===== src/rtl/mem_arbiter.sv =====
// Two-port (DMA over CPU, fixed priority) arbiter in front of the main memory block.
// Optional nonexistent-memory timeout is built with `define NXM_TIMEOUT_EN.
module mem_arbiter #(
  parameter int unsigned ADDR_W = 18,
  parameter int unsigned WORD_W = 36
`ifdef NXM_TIMEOUT_EN
  , parameter int unsigned NXM_CYCLES = 16
`endif
) (
  input  logic              clk_i,
  input  logic              reset_i,
  // CPU port
  input  logic [ADDR_W-1:0] cpu_addr_i,
  input  logic [WORD_W-1:0] cpu_write_data_i,
  input  logic              cpu_read_i,
  input  logic              cpu_write_i,
  output logic [WORD_W-1:0] cpu_read_data_o,
  output logic              cpu_read_ack_o,
  output logic              cpu_write_ack_o,
  output logic              cpu_nxm_o,
  // DMA/IO port
  input  logic [ADDR_W-1:0] dma_addr_i,
  input  logic [WORD_W-1:0] dma_write_data_i,
  input  logic              dma_read_i,
  input  logic              dma_write_i,
  output logic [WORD_W-1:0] dma_read_data_o,
  output logic              dma_read_ack_o,
  output logic              dma_write_ack_o,
  output logic              dma_nxm_o,
  // memory port
  output logic [ADDR_W-1:0] mem_addr_o,
  output logic [WORD_W-1:0] mem_write_data_o,
  output logic              mem_read_o,
  output logic              mem_write_o,
  input  logic [WORD_W-1:0] mem_read_data_i,
  input  logic              read_ack_i,
  input  logic              write_ack_i
);

  typedef enum logic [1:0] {
    IDLE   = 2'd0,
    ACCESS = 2'd1,
    RDATA  = 2'd2,
    DONE   = 2'd3
  } state_e;

  state_e              state_q;
  logic                grant_dma_q;
  logic                op_write_q;
  logic [ADDR_W-1:0]   mem_addr_q;
  logic [WORD_W-1:0]   mem_wdata_q;
  logic                mem_read_q;
  logic                mem_write_q;
  logic [WORD_W-1:0]   cpu_rdata_q;
  logic [WORD_W-1:0]   dma_rdata_q;
  logic                cpu_read_ack_q;
  logic                cpu_write_ack_q;
  logic                dma_read_ack_q;
  logic                dma_write_ack_q;

  logic dma_req;
  logic cpu_req;
  logic ack_match;

  assign dma_req   = dma_read_i | dma_write_i;
  assign cpu_req   = cpu_read_i | cpu_write_i;
  // Only the ack matching the strobe in flight completes the access.
  assign ack_match = op_write_q ? write_ack_i : read_ack_i;

`ifdef NXM_TIMEOUT_EN
  localparam logic [7:0] NXM_LAST = 8'(NXM_CYCLES - 1);

  logic [7:0] cnt_q;
  logic       cpu_nxm_q;
  logic       dma_nxm_q;
`endif

  always_ff @(posedge clk_i) begin
    if (reset_i) begin
      state_q         <= IDLE;
      grant_dma_q     <= 1'b0;
      op_write_q      <= 1'b0;
      mem_addr_q      <= '0;
      mem_wdata_q     <= '0;
      mem_read_q      <= 1'b0;
      mem_write_q     <= 1'b0;
      cpu_rdata_q     <= '0;
      dma_rdata_q     <= '0;
      cpu_read_ack_q  <= 1'b0;
      cpu_write_ack_q <= 1'b0;
      dma_read_ack_q  <= 1'b0;
      dma_write_ack_q <= 1'b0;
`ifdef NXM_TIMEOUT_EN
      cnt_q           <= '0;
      cpu_nxm_q       <= 1'b0;
      dma_nxm_q       <= 1'b0;
`endif
    end else begin
      // Ack and nxm are single-cycle pulses raised only on the edge into DONE.
      cpu_read_ack_q  <= 1'b0;
      cpu_write_ack_q <= 1'b0;
      dma_read_ack_q  <= 1'b0;
      dma_write_ack_q <= 1'b0;
`ifdef NXM_TIMEOUT_EN
      cpu_nxm_q       <= 1'b0;
      dma_nxm_q       <= 1'b0;
`endif
      unique case (state_q)
        IDLE: begin
          // Read+write together on one port is performed as a write.
          if (dma_req) begin
            grant_dma_q <= 1'b1;
            op_write_q  <= dma_write_i;
            mem_addr_q  <= dma_addr_i;
            mem_wdata_q <= dma_write_data_i;
            mem_write_q <= dma_write_i;
            mem_read_q  <= ~dma_write_i;
            state_q     <= ACCESS;
`ifdef NXM_TIMEOUT_EN
            cnt_q       <= '0;
`endif
          end else if (cpu_req) begin
            grant_dma_q <= 1'b0;
            op_write_q  <= cpu_write_i;
            mem_addr_q  <= cpu_addr_i;
            mem_wdata_q <= cpu_write_data_i;
            mem_write_q <= cpu_write_i;
            mem_read_q  <= ~cpu_write_i;
            state_q     <= ACCESS;
`ifdef NXM_TIMEOUT_EN
            cnt_q       <= '0;
`endif
          end
        end

        ACCESS: begin
          if (ack_match) begin
            mem_read_q  <= 1'b0;
            mem_write_q <= 1'b0;
            if (op_write_q) begin
              state_q <= DONE;
              if (grant_dma_q) dma_write_ack_q <= 1'b1;
              else             cpu_write_ack_q <= 1'b1;
            end else begin
              state_q <= RDATA;
            end
          end
`ifdef NXM_TIMEOUT_EN
          else if (cnt_q == NXM_LAST) begin
            // Timeout: complete with nxm; a timed-out read returns zero.
            mem_read_q  <= 1'b0;
            mem_write_q <= 1'b0;
            state_q     <= DONE;
            if (grant_dma_q) begin
              dma_nxm_q <= 1'b1;
              if (op_write_q) begin
                dma_write_ack_q <= 1'b1;
              end else begin
                dma_read_ack_q <= 1'b1;
                dma_rdata_q    <= '0;
              end
            end else begin
              cpu_nxm_q <= 1'b1;
              if (op_write_q) begin
                cpu_write_ack_q <= 1'b1;
              end else begin
                cpu_read_ack_q <= 1'b1;
                cpu_rdata_q    <= '0;
              end
            end
          end else begin
            cnt_q <= cnt_q + 8'd1;
          end
`endif
        end

        RDATA: begin
          state_q <= DONE;
          if (grant_dma_q) begin
            dma_rdata_q    <= mem_read_data_i;
            dma_read_ack_q <= 1'b1;
          end else begin
            cpu_rdata_q    <= mem_read_data_i;
            cpu_read_ack_q <= 1'b1;
          end
        end

        DONE: begin
          state_q <= IDLE;
        end

        default: state_q <= IDLE;
      endcase
    end
  end

  assign mem_addr_o       = mem_addr_q;
  assign mem_write_data_o = mem_wdata_q;
  assign mem_read_o       = mem_read_q;
  assign mem_write_o      = mem_write_q;

  assign cpu_read_data_o  = cpu_rdata_q;
  assign cpu_read_ack_o   = cpu_read_ack_q;
  assign cpu_write_ack_o  = cpu_write_ack_q;
  assign dma_read_data_o  = dma_rdata_q;
  assign dma_read_ack_o   = dma_read_ack_q;
  assign dma_write_ack_o  = dma_write_ack_q;

`ifdef NXM_TIMEOUT_EN
  assign cpu_nxm_o = cpu_nxm_q;
  assign dma_nxm_o = dma_nxm_q;
`else
  assign cpu_nxm_o = 1'b0;
  assign dma_nxm_o = 1'b0;
`endif

endmodule

===== config.mk =====
export PLATFORM = asap7
export DESIGN_NAME = mem_arbiter
export DESIGN_NICKNAME = d
export VERILOG_FILES = /design/src/rtl/mem_arbiter.sv
export SDC_FILE = /design/constraint.sdc
export NUM_CORES = 1
export LEC_CHECK = 0
export BUFFER_PORTS_ARGS = -buffer_cell BUFx2_ASAP7_75t_R
export CAP_MARGIN = 25
export CORE_MARGIN = 0.5
export CORE_UTILIZATION = 44
export CORNER = BC
export DETAILED_ROUTE_END_ITERATION = 10
export GPL_ROUTABILITY_DRIVEN = 0
export PLACE_DENSITY = 0.72
export REMOVE_ABC_BUFFERS = 1
export SLEW_MARGIN = 20
export SYNTH_ARGS = -nofsm -noshare
export SYNTH_HDL_FRONTEND = slang
export SYNTH_SLANG_ARGS = --single-unit

===== constraint.sdc =====
# times in ps, capacitances in fF
create_clock -name clk_i -period 220 [get_ports clk_i]
set_input_delay 11 -clock clk_i [delete_from_list [all_inputs] [get_ports clk_i]]
set_output_delay 11 -clock clk_i [all_outputs]
set_load 5 [all_outputs]

# Yosys cells after proc, flatten, opt, wreduce, memory -nomap -nowiden
# Index checks and enable logic that the tools add are counted.
# Widths: inputs -> output; s select.
dict set report word_totals {
  inputBits 152
  ff_bits 136
}
dict set report classes {
  n_eq_ne 5
  reduce_logical 10
  bitwise_logic 9
  muxes 21
}
# cell count
set ops {}
lappend ops {{$mux 36} 2}
lappend ops {{$mux 18} 2}
lappend ops {{$mux 1} 11}
lappend ops {{$pmux 2 s4} 1}
lappend ops {{$reduce_and 2->1} 4}
lappend ops {{$not 1->1} 7}
lappend ops {{$mux 2} 3}
lappend ops {{$eq 2x2->1 const B} 2}
lappend ops {{$pmux 1 s2} 2}
lappend ops {{$reduce_bool 2->1} 2}
lappend ops {{$reduce_or 4->1} 1}
lappend ops {{$ne 3x3->1 const B} 1}
lappend ops {{$reduce_and 3->1} 1}
lappend ops {{$eq 2x1->1 const B} 1}
lappend ops {{$logic_not 2->1} 1}
lappend ops {{$ne 2x2->1 const B} 1}
lappend ops {{$or 1x1->1} 2}
lappend ops {{$reduce_or 2->1} 1}

# Longest topological paths before layout
# Gate-level depths: netlist of the first run.
dict set report logic_depth {
  depth_word 4
  ltp_mapped 6
  depth_no_buf 4
}

# Least setup slack after synthesis of the first run
# OpenSTA, ideal clock, no wires.
dict set report synth_path {
  kind {register to register}
  from {reg state_q[0]}
  to {reg cpu_rdata_q[2], in the netlist cpu_read_data_o[2]}
  setup_slack_ps 37.4
  arrival_ps 167.5
  period_less_slack_ps 182.6
  t_required_ps 204.8
  setup_ps 15.2
  n_path_buf 2
  path_stages_with_launch 7
  cell_sequence {DFFHQNx1 > INVx1 > OR3x1 > BUFx2 > BUFx2 > NAND2x1 > OA211x2}
}
dict set report synth_via {
  elab_chain_cells 2
}
# element line
set synth_rtl {}
lappend synth_rtl {{from (decl)} 47} ;# state_e state_q;
lappend synth_rtl {{from (signal assigned)} 80} ;# state_q <= IDLE;
lappend synth_rtl {{from (signal assigned)} 118} ;# state_q <= ACCESS;
lappend synth_rtl {{from (signal assigned)} 129} ;# state_q <= ACCESS;
lappend synth_rtl {{$eq 2x2->1} 108} ;# unique case (state_q)
lappend synth_rtl {{$reduce_and 2->1 (no source line)} n/a}
lappend synth_rtl {{to (signal assigned)} 183} ;# cpu_rdata_q <= mem_read_data_i;
lappend synth_rtl {{to (decl)} 54} ;# logic [WORD_W-1:0] cpu_rdata_q;
# Every way passes these cells.
# A chain may end at the register's enable or synchronous reset.

# Final worst setup path of the first run
dict set report layout_path {
  from {reg grant_dma_q}
  to {reg cpu_rdata_q[6], in the netlist cpu_read_data_o[6]}
}
dict set report layout_via {
  elab_chain_cells 2
}
# element line
set layout_rtl {}
lappend layout_rtl {{from (decl)} 48} ;# logic grant_dma_q;
lappend layout_rtl {{from (signal assigned)} 81} ;# grant_dma_q <= 1'b0;
lappend layout_rtl {{from (signal assigned)} 112} ;# grant_dma_q <= 1'b1;
lappend layout_rtl {{from (signal assigned)} 123} ;# grant_dma_q <= 1'b0;
lappend layout_rtl {{$not 1->1 (no source line)} n/a}
lappend layout_rtl {{$reduce_and 2->1 (no source line)} n/a}
# Every way passes these cells.

==> flow_summary.toml, run 1 <==
[status]
status = "complete, no violations"

[hold_path]
holdPathEnd = "mem_write_o"
worstHoldStart = "dma_write_i"
hold_path_class = "in -> reg"
hold_path_depth = 5

[worst_setup_path]
regToRegStartpoint = "grant_dma_q"
rrSetupSlack_ps = 31
r2r_cells = 6
crit_path_end_kind = "flop"
critPathMaxFanout = 15
r2r_end = "cpu_read_data_o[6]"
crit_required_ps = 273
startpoint_type = "flop"
crit_type = "reg -> reg"
crit_arrival_ps = 242

[final_layout]
syn_to_final_growth_pct = 58.03
fin_nets = 1460
fin_util_pct = 70.65
nFillCells = 845
num_antenna_cells = 0
drive_gt1_share_pct = 64.04
instances_no_fill = 1425

[synth]
synthArstFlopShare_pct = 0
ys_types = 21
ys_seq_area_share_pct = 44.83
synth_area_leaders = "DFFHQNx1 (45%), OA211x2 (17%), NAND2x1 (13%), INVx1 (6.9%), AND2x2 (5.5%)"
ys_ff_latch = 136
yosys.cell_count.top_type = "INVx1"
syn_area_sq_um = 88.46
synth_warnings = 1
synth_ff_type = "DFFHQNx1"
syn_inst = 723
yosysTopAreaCellShare_pct = 44.83
synth_top_area_cell = "DFFHQNx1"
yosys-top-cells-count = "INVx1 (139), DFFHQNx1 (136), NAND2x1 (129)"
syn_area_per_cell_sq_um = 0.1223

[timing]
setup_ws_ps = 30.95
rsz0062_at_grt = "no"
report.final.slew_viol_count = 0
min_period_ps = 189.0
hold_viol = 0
worst_pin_slew_ps = 93.72
relSlewSlack_pct = 70.71
setup_viol = 0
fmax_mhz = 5290
worst_clock_skew_ps = 4.419
period_share_pct = 85.93

[detailed_routing]
routed-wl-m3_um = 1115
m4WireLength_um = 321
drc = 0
via_per_inst = 5.944
firstDrtPassIters = 4
route.vias.total = 8470
wl_m2_um = 817
drt_iter0_markers = 259
wl_um = 2321
drtAntennaViolNets = 0
wire_per_inst_um = 1.629

[global_routing]
grt_pass1_wl_um = 3410
grt_use_total_pct = 11.24
grt_max_degree = 55
grt_overflow = 0
grt_pass1_vias = 7801

[die]
dieArea_sq_um = 230.4
fp-row-count = 52
die_x_um = 15.18
io_pins = 286
initial_core_util_pct = 44.70
die_y_um = 15.18
core_sq_um = 197.9

[clocking]
postCtsSetupRepairBufs = 0
clkTransAtPathRegs_ps = 12
cts_num_sinks = 136
clk_latency_ps = 62
clock_path_buffers = 2
cts_root_buffer = "BUFx4"
tritoncts = "built"
htreeDepth = 4
cts_made_buffers = 17

[placement]
io_buffers = 283
dp_slack_ps = 46.62
placed_cells = 1073
dp_hpwl_um = 1375

[job]
drv_cap = 0

[power_and_ir_drop]
p_total_mw = 2.933
p_leak_nw = 88.93
p_int_mw = 2.110
pwr-share-clk_pct = 37.9
ir_drop_v = 0.006432
seqPwrFrac_pct = 37.4
combinationalPowerShare_pct = 24.7
power_density_nw_per_um2 = 20980
p_switching_uw = 823.2
swShare_pct = 28.07
-- cells by family after synthesis --
logic type	count (synthesis)	synth area share (%)
and+or+nand+nor	200	19.93
DFF	136	44.83
other	1	0.04945
AOI/OAI and AO/OA	190	23.24
buffers and inverters	196	11.95
-- metal layers --
metal  part of all wire, %  vias up  global-route usage [%]
M3                      48      615                   21.42
M2                      35     4253                   24.88
M1                       -     3484                       -
M7                       0        -                       0
M6                       0        0                       0
M4                      14      118                   5.804
M5                     2.8        0                   3.047
-- state kept, by name (all words and copies together), names as in the netlist --
register,flops
mem_write_o,1
grant_dma_q,1
dma_read_ack_o,1
mem_addr_o,18
cpu_read_data_o,36
op_write_q,1
cpu_read_ack_o,1
state_q,2
dma_write_ack_o,1
dma_read_data_o,36
mem_write_data_o,36
mem_read_o,1
cpu_write_ack_o,1
-- cell type report --
type | instances | area, sq um | area share (%)
clock inverters | 8 | 1.210 | 0.8657
well taps | 104 | 3.033 | 2.169
flip-flops and latches | 136 | 39.66 | 28.37
repair buffers | 622 | 46.15 | 33.01
tie cells | 2 | 0.08748 | 0.06258
clock buffers | 24 | 5.220 | 3.734
inverters | 139 | 6.094 | 4.360
multi-input cells | 390 | 38.35 | 27.43
-- worst max path at each step --
| stage | slack, ps | end | cells after the start | startpoint |
|---|---|---|---|---|
| 2_1_floorplan | -193 | mem_read_o | 3 | state_q[1] |
| 5_1_grt | 26 | cpu_read_data_o[6] | 6 | grant_dma_q |
| 3_3_place_gp | 48 | cpu_read_data_o[6] | 5 | grant_dma_q |
| 6_report | 31 | cpu_read_data_o[6] | 6 | grant_dma_q |
| 3_5_place_dp | 47 | cpu_read_data_o[10] | 5 | grant_dma_q |
| 4_1_cts | 36 | cpu_read_data_o[12] | 6 | grant_dma_q |
-- metrics by stage --
step / TNS (ps) / area (sq um) / hold slack [ps]
finish: 0 / 139.8 / 3.738
global route: 0 / 139.8 / 1.187
CTS: 0 / 132.6 / -19.03
detailed placement: 0 / 110.0 / 29.58
global placement: 0 / 110.0 / 29.65
floorplan: -15909 / 84.01 / 5.734
-- placed cells by master, fill, tap and decap left out, types with 3 or more instances in the layout --
cell type / n
BUFx3: 10
BUFx10: 16
BUFx24: 3
INVx5: 3
AO21x1: 56
NAND2x1: 129
NOR2x1: 6
BUFx6f: 9
DFFHQNx1: 136
OR2x2: 3
OA211x2: 127
BUFx2: 604
AND2x2: 56
AO32x1: 3
INVx1: 138
-- what timing repair did --
item / 4_1_cts / 5_1_grt
hold buffers: 222 / 98
endpoints found under the hold margin: 135 / 35
resized for setup: 0 / 0
-- critical path, cell delays in order, from the launching register on --
cell,delay [ps]
DFFHQNx1,41
INVx1,13
OR3x2,41
BUFx3,32
NAND2x1,12
OA211x2,20
BUFx2,13
-- power by group through the flow --
| stage | Clock [mW] | Combinational [mW] | Sequential [mW] |
|---|---|---|---|
| 6_report | 1.11 | 0.724 | 1.10 |
| 5_1_grt | 1.16 | 0.751 | 1.10 |
| 3_5_place_dp | 0 | 0.580 | 1.12 |
| 2_1_floorplan | 0 | 0.461 | 1.12 |
| 3_3_place_gp | 0 | 0.577 | 1.12 |
| 4_1_cts | 1.12 | 0.670 | 1.10 |
Note: power is estimated with default switching activity, not from simulation.
==> run 2: changes to the inputs <==
Settings changed: MAX_ROUTING_LAYER set to M5.
Clock period 220 ps to 240 ps, I/O delays scaled along.
==> run 2 against run 1 <==
  * Maximum frequency decreased by 13%
  * Non-clock buffer count fell by 5
  * Setup slack got worse by 7.1 ps
  * Combinational power shrank 9.1%
  * Cell count is 0.35% lower
  * Utilization shrank 0.80 points
  * Die area unchanged
  * Hold slack lost 1.1 ps
  * Via count down 0.66%
  * Largest power group is now registers
==> flow_summary.toml, run 2 (synthesis results as in run 1) <==
[worst_setup_path]
slowest_stage = "DFFHQNx1"
crit_type = "reg -> reg"
startpoint_type = "flop"
worst-path-buf-inv = 3
crit_family = "buffers and inverters"
critPathMaxFanout = 39
crit_required_ps = 293
crit_arrival_ps = 269
cpPeakStageDelay_ps = 54
crit_path_end_kind = "flop"
crit_path_cell_trace = "INVx1 -> OR3x2 -> BUFx6f -> NAND2x1 -> OA211x2 -> BUFx2"

[clocking]
clk_latency_ps = 61
clkTransAtPathRegs_ps = 13
htreeDepth = 4
cts_made_buffers = 17
cts_num_sinks = 136
clock_path_buffers = 2
tritoncts = "built"
cts_root_buffer = "BUFx4"

[final_layout]
fin_nets = 1455
nFillCells = 870
num_antenna_cells = 0
instances_no_fill = 1420
syn_to_final_growth_pct = 56.25
layout_common_cells = "BUFx2 (605), INVx1 (138), DFFHQNx1 (136)"
final_common_cell = "BUFx2"
fin_util_pct = 69.85
drive_gt1_share_pct = 63.91

[detailed_routing]
via_per_inst = 5.925
drt_iter0_markers = 242
drc = 0
route.vias.total = 8414
wl_um = 2340
firstDrtPassIters = 4
drtAntennaViolNets = 0
wire_per_inst_um = 1.648

[power_and_ir_drop]
power_density_nw_per_um2 = 18430
ir_drop_v = 0.007260
p_leak_nw = 86.96

[hold_path]
hold_path_class = "in -> reg"

[die]
initial_core_util_pct = 44.70
die_x_um = 15.18
core_sq_um = 197.9
die_y_um = 15.18
dieArea_sq_um = 230.4
fp-row-count = 52
io_pins = 286

[job]
drv_cap = 0

[placement]
io_buffers = 283
placed_cells = 1068
dp_hpwl_um = 1362

[timing]
rsz0062_at_grt = "no"
setup_viol = 0
relSlewSlack_pct = 58.93
worst_pin_slew_ps = 131.4
period_share_pct = 90.08
hold_viol = 0
report.final.slew_viol_count = 0
min_period_ps = 216.2
fmax_mhz = 4626
worst_clock_skew_ps = 3.466

[global_routing]
grt_overflow = 0
grt_pass1_vias = 7727
grt_max_degree = 56
grt_use_total_pct = 14.83
grt_pass1_wl_um = 3444

[status]
status = "complete, no violations"
-- run 2: cell types whose count changed in the layout (fill, tap and decap cells not counted), sizes merged --
cell  previous run  this run
BUF            646       638
INV            145       148
-- run 2: worst register-to-register path, delay by kind of cell, from the launching register on --
kind | cells | stage delay [ps]
AND/OR/NAND/NOR | 2 | 70
buffers and inverters | 3 | 63
AO/OA/AOI/OAI | 1 | 21
flip-flops | 1 | 54
-- run 2: repair_timing --
item / CTS / global route
setup buffers: 0 / 0
resized for setup: 0 / 0
endpoints found under the hold margin: 135 / 34
hold buffers: 222 / 98
-- run 2: final timing paths --
kind / from / depth (start not counted) / slack [ps] / endpoint
setup / recovery: state_q[0] / 6 / 24 / cpu_read_data_o[13]
setup reg to reg: state_q[0] / 6 / 24 / cpu_read_data_o[13]
hold / removal: write_ack_i / 6 / 3 / dma_write_ack_o
hold reg to reg: mem_write_o / 2 / 47 / mem_write_o
-- run 2: layout make-up --
class | count | area, sq um | area share (%)
Tie cell | 2 | 0.08748 | 0.06329
Inverter | 139 | 6.094 | 4.409
Sequential cell | 136 | 39.66 | 28.69
Tap cell | 104 | 3.033 | 2.194
Clock inverter | 11 | 1.458 | 1.055
Multi-Input combinational cell | 390 | 38.35 | 27.74
Timing Repair Buffer | 617 | 45.48 | 32.90
Clock buffer | 21 | 4.068 | 2.943
-- run 2: routing by layer --
layer | up-vias | global-route usage (%) | routed length, um | share of wire [%]
M6 | 0 | - | 0 | 0
M1 | 3474 | - | - | -
M4 | 116 | 5.234 | 295 | 13
M5 | 0 | 2.778 | 66 | 2.8
M7 | - | - | 0 | 0
M3 | 583 | 22.01 | 1135 | 49
M2 | 4241 | 25.84 | 843 | 36
-- run 2: where the power goes --
| part | switching [mW] | leakage (nW) | internal, mW |
|---|---|---|---|
| Combinational | 0.320 | 60.2 | 0.337 |
| Clock | 0.383 | 4.65 | 0.500 |
| Sequential | 0.0497 | 22.1 | 0.957 |
-- run 2: metrics by stage --
step | area, sq um | total power, mW | hold slack [ps] | worst slack (ps) | TNS [ps]
6_report | 138.2 | 2.548 | 2.646 | 23.81 | 0
5_1_grt | 138.2 | 2.610 | 1.703 | 17.82 | 0
2_1_floorplan | 84.01 | 1.449 | 6.734 | -173.0 | -13250
3_5_place_dp | 109.4 | 1.557 | 30.88 | 35.57 | 0
4_1_cts | 131.1 | 2.506 | -17.26 | 27.04 | 0
3_3_place_gp | 109.4 | 1.555 | 30.66 | 39.12 | 0
==> run 3: changes to the inputs <==
Settings changed: PLACE_DENSITY 0.72 to 0.75, SLEW_MARGIN 20 to unset.
Clock period 240 ps to 190 ps, I/O delays scaled along.
==> run 3 against run 2 <==
  * Combinational power increased by 28%
  * Power grew 42%
  * Clock-buffer cell count grew 6
  * Largest cell class unchanged
  * Clock skew about the same
==> flow_summary.toml, run 3 (synthesis results as in run 1) <==
[status]
status = "complete, no violations"

[hold_path]
worstHoldStart = "dma_write_i"
hold_path_depth = 5
hold_path_class = "in -> reg"
holdPathEnd = "mem_write_o"

[die]
io_pins = 286
die_x_um = 15.18
fp-row-count = 52
dieArea_sq_um = 230.4
initial_core_util_pct = 44.70
core_sq_um = 197.9
die_y_um = 15.18

[timing]
hold_slack_ps = 2.424
rsz0062_at_grt = "no"
report.final.slew_viol_count = 0
min_period_ps = 181.6
relSlewSlack_pct = 63.29
hold_viol = 0
period_share_pct = 95.59
setup_viol = 0
setup_ws_ps = 8.379
worst_clock_skew_ps = 3.456
fmax_mhz = 5506
worst_pin_slew_ps = 117.5

[final_layout]
nFillCells = 806
fin_nets = 1464
num_antenna_cells = 0
layout_common_cells = "BUFx2 (606), INVx1 (138), DFFHQNx1 (136)"
syn_to_final_growth_pct = 59.63
drive_gt1_share_pct = 64.15
final_common_cell = "BUFx2"

[worst_setup_path]
worst-path-buf-inv = 3
r2r_end = "dma_read_data_o[12]"
crit_family = "buffers and inverters"
slowest_stage = "OR3x2"
r2r_cells = 6
crit_path_cell_trace = "INVx1 -> OR3x2 -> BUFx6f -> NAND2x1 -> OA211x2 -> BUFx2"
crit_type = "reg -> reg"
rrSetupSlack_ps = 8
crit_path_end_kind = "flop"
critPathMaxFanout = 27
startpoint_type = "flop"
crit_arrival_ps = 235
crit_required_ps = 243
cpPeakStageDelay_ps = 40
regToRegStartpoint = "state_q[0]"

[placement]
dp_hpwl_um = 1416
io_buffers = 283
dp_slack_ps = 21.20

[detailed_routing]
drc = 0
wire_per_inst_um = 1.701
routed-wl-m3_um = 1192
wl_m2_um = 861
route.top_layer_used = "M5"
drtAntennaViolNets = 0
firstDrtPassIters = 4
m4WireLength_um = 299
route.vias.total = 8619
wl_um = 2431
via_per_inst = 6.031
drt_iter0_markers = 231

[global_routing]
grt_use_total_pct = 14.94
grt_pass1_wl_um = 3449
grt_max_degree = 82
grt_overflow = 0
grt_pass1_vias = 7754

[power_and_ir_drop]
p_leak_nw = 90.63
ir_drop_v = 0.009440
pwr-share-clk_pct = 41.6
combinationalPowerShare_pct = 23.3
power_density_nw_per_um2 = 25610
p_int_mw = 2.657
seqPwrFrac_pct = 35.1
swShare_pct = 26.52
p_switching_uw = 959.1

[clocking]
clkTransAtPathRegs_ps = 12
htreeDepth = 4
clk_latency_ps = 61
cts_made_buffers = 17
clock_path_buffers = 2
cts_root_buffer = "BUFx4"
tritoncts = "built"
cts_resized = 0
cts_num_sinks = 136

[job]
drv_cap = 0
==> run 3: cell types whose count changed in the layout (fill, tap and decap cells not counted), sizes merged <==
cell | previous run | this run
BUF | 638 | 653
INV | 148 | 142
==> run 3: repair_timing <==
action	in CTS	in global routing
setup buffers	0	0
hold buffers	222	101
endpoints found under the hold margin	135	35
==> run 3: per-layer routing <==
| metal | up-vias | track usage, % |
|---|---|---|
| M5 | 0 | 3.191 |
| M7 | - | - |
| M3 | 634 | 22.39 |
| M1 | 3492 | - |
| M6 | 0 | - |
| M4 | 110 | 4.560 |
| M2 | 4383 | 26.12 |
==> run 3: through the flow <==
stage / utilization, % / cells / instance area (sq um) / power [mW] / TNS, ps
final: 71.36 / 1429 / 141.2 / 3.616 / 0
after global routing: 71.36 / 1429 / 141.2 / 3.691 / 0
after CTS: 67.64 / 1328 / 133.8 / 3.555 / 0
after detailed placement: 55.65 / 1074 / 110.1 / 1.972 / 0
after global placement: 55.65 / 1074 / 110.1 / 1.970 / 0
after floorplan: - / 667 / 84.01 / 1.830 / -19897
==> run 3: worst max-delay path by stage <==
stage               startpoint                   end  slack (ps)  cells after the start
floorplan           state_q[1]            mem_read_o        -223                      3
global placement    dma_read_i  mem_write_data_o[31]          22                      6
detailed placement  state_q[0]   dma_read_data_o[21]          21                      5
CTS                 state_q[0]    dma_read_data_o[4]          13                      6
global route        state_q[0]   dma_read_data_o[35]           5                      6
finish              state_q[0]   dma_read_data_o[12]           8                      6
==> run 3: area by class of cell <==
| type | instances | area [sq um] | share of cell area (%) |
|---|---|---|---|
| Tie cell | 2 | 0.08748 | 0.06195 |
| Clock inverter | 5 | 0.9331 | 0.6608 |
| Inverter | 139 | 6.094 | 4.316 |
| Clock buffer | 27 | 6.605 | 4.677 |
| Tap cell | 104 | 3.033 | 2.148 |
| Multi-Input combinational cell | 390 | 38.35 | 27.16 |
| Timing Repair Buffer | 626 | 46.45 | 32.90 |
| Sequential cell | 136 | 39.66 | 28.08 |
==> run 3: power groups by stage <==
| stage | clock [mW] | sequential, mW | combinational, mW |
|---|---|---|---|
| detailed placement | 0 | 1.30 | 0.672 |
| global placement | 0 | 1.30 | 0.669 |
| floorplan | 0 | 1.30 | 0.533 |
| global route | 1.55 | 1.27 | 0.871 |
| finish | 1.51 | 1.27 | 0.841 |
| CTS | 1.51 | 1.27 | 0.775 |
==> run 3: worst reg2reg max path, stage by stage, from the launching register on <==
cell	delay, ps
DFFHQNx1	39
INVx1	15
OR3x2	40
BUFx6f	29
NAND2x1	16
OA211x2	21
BUFx2	13
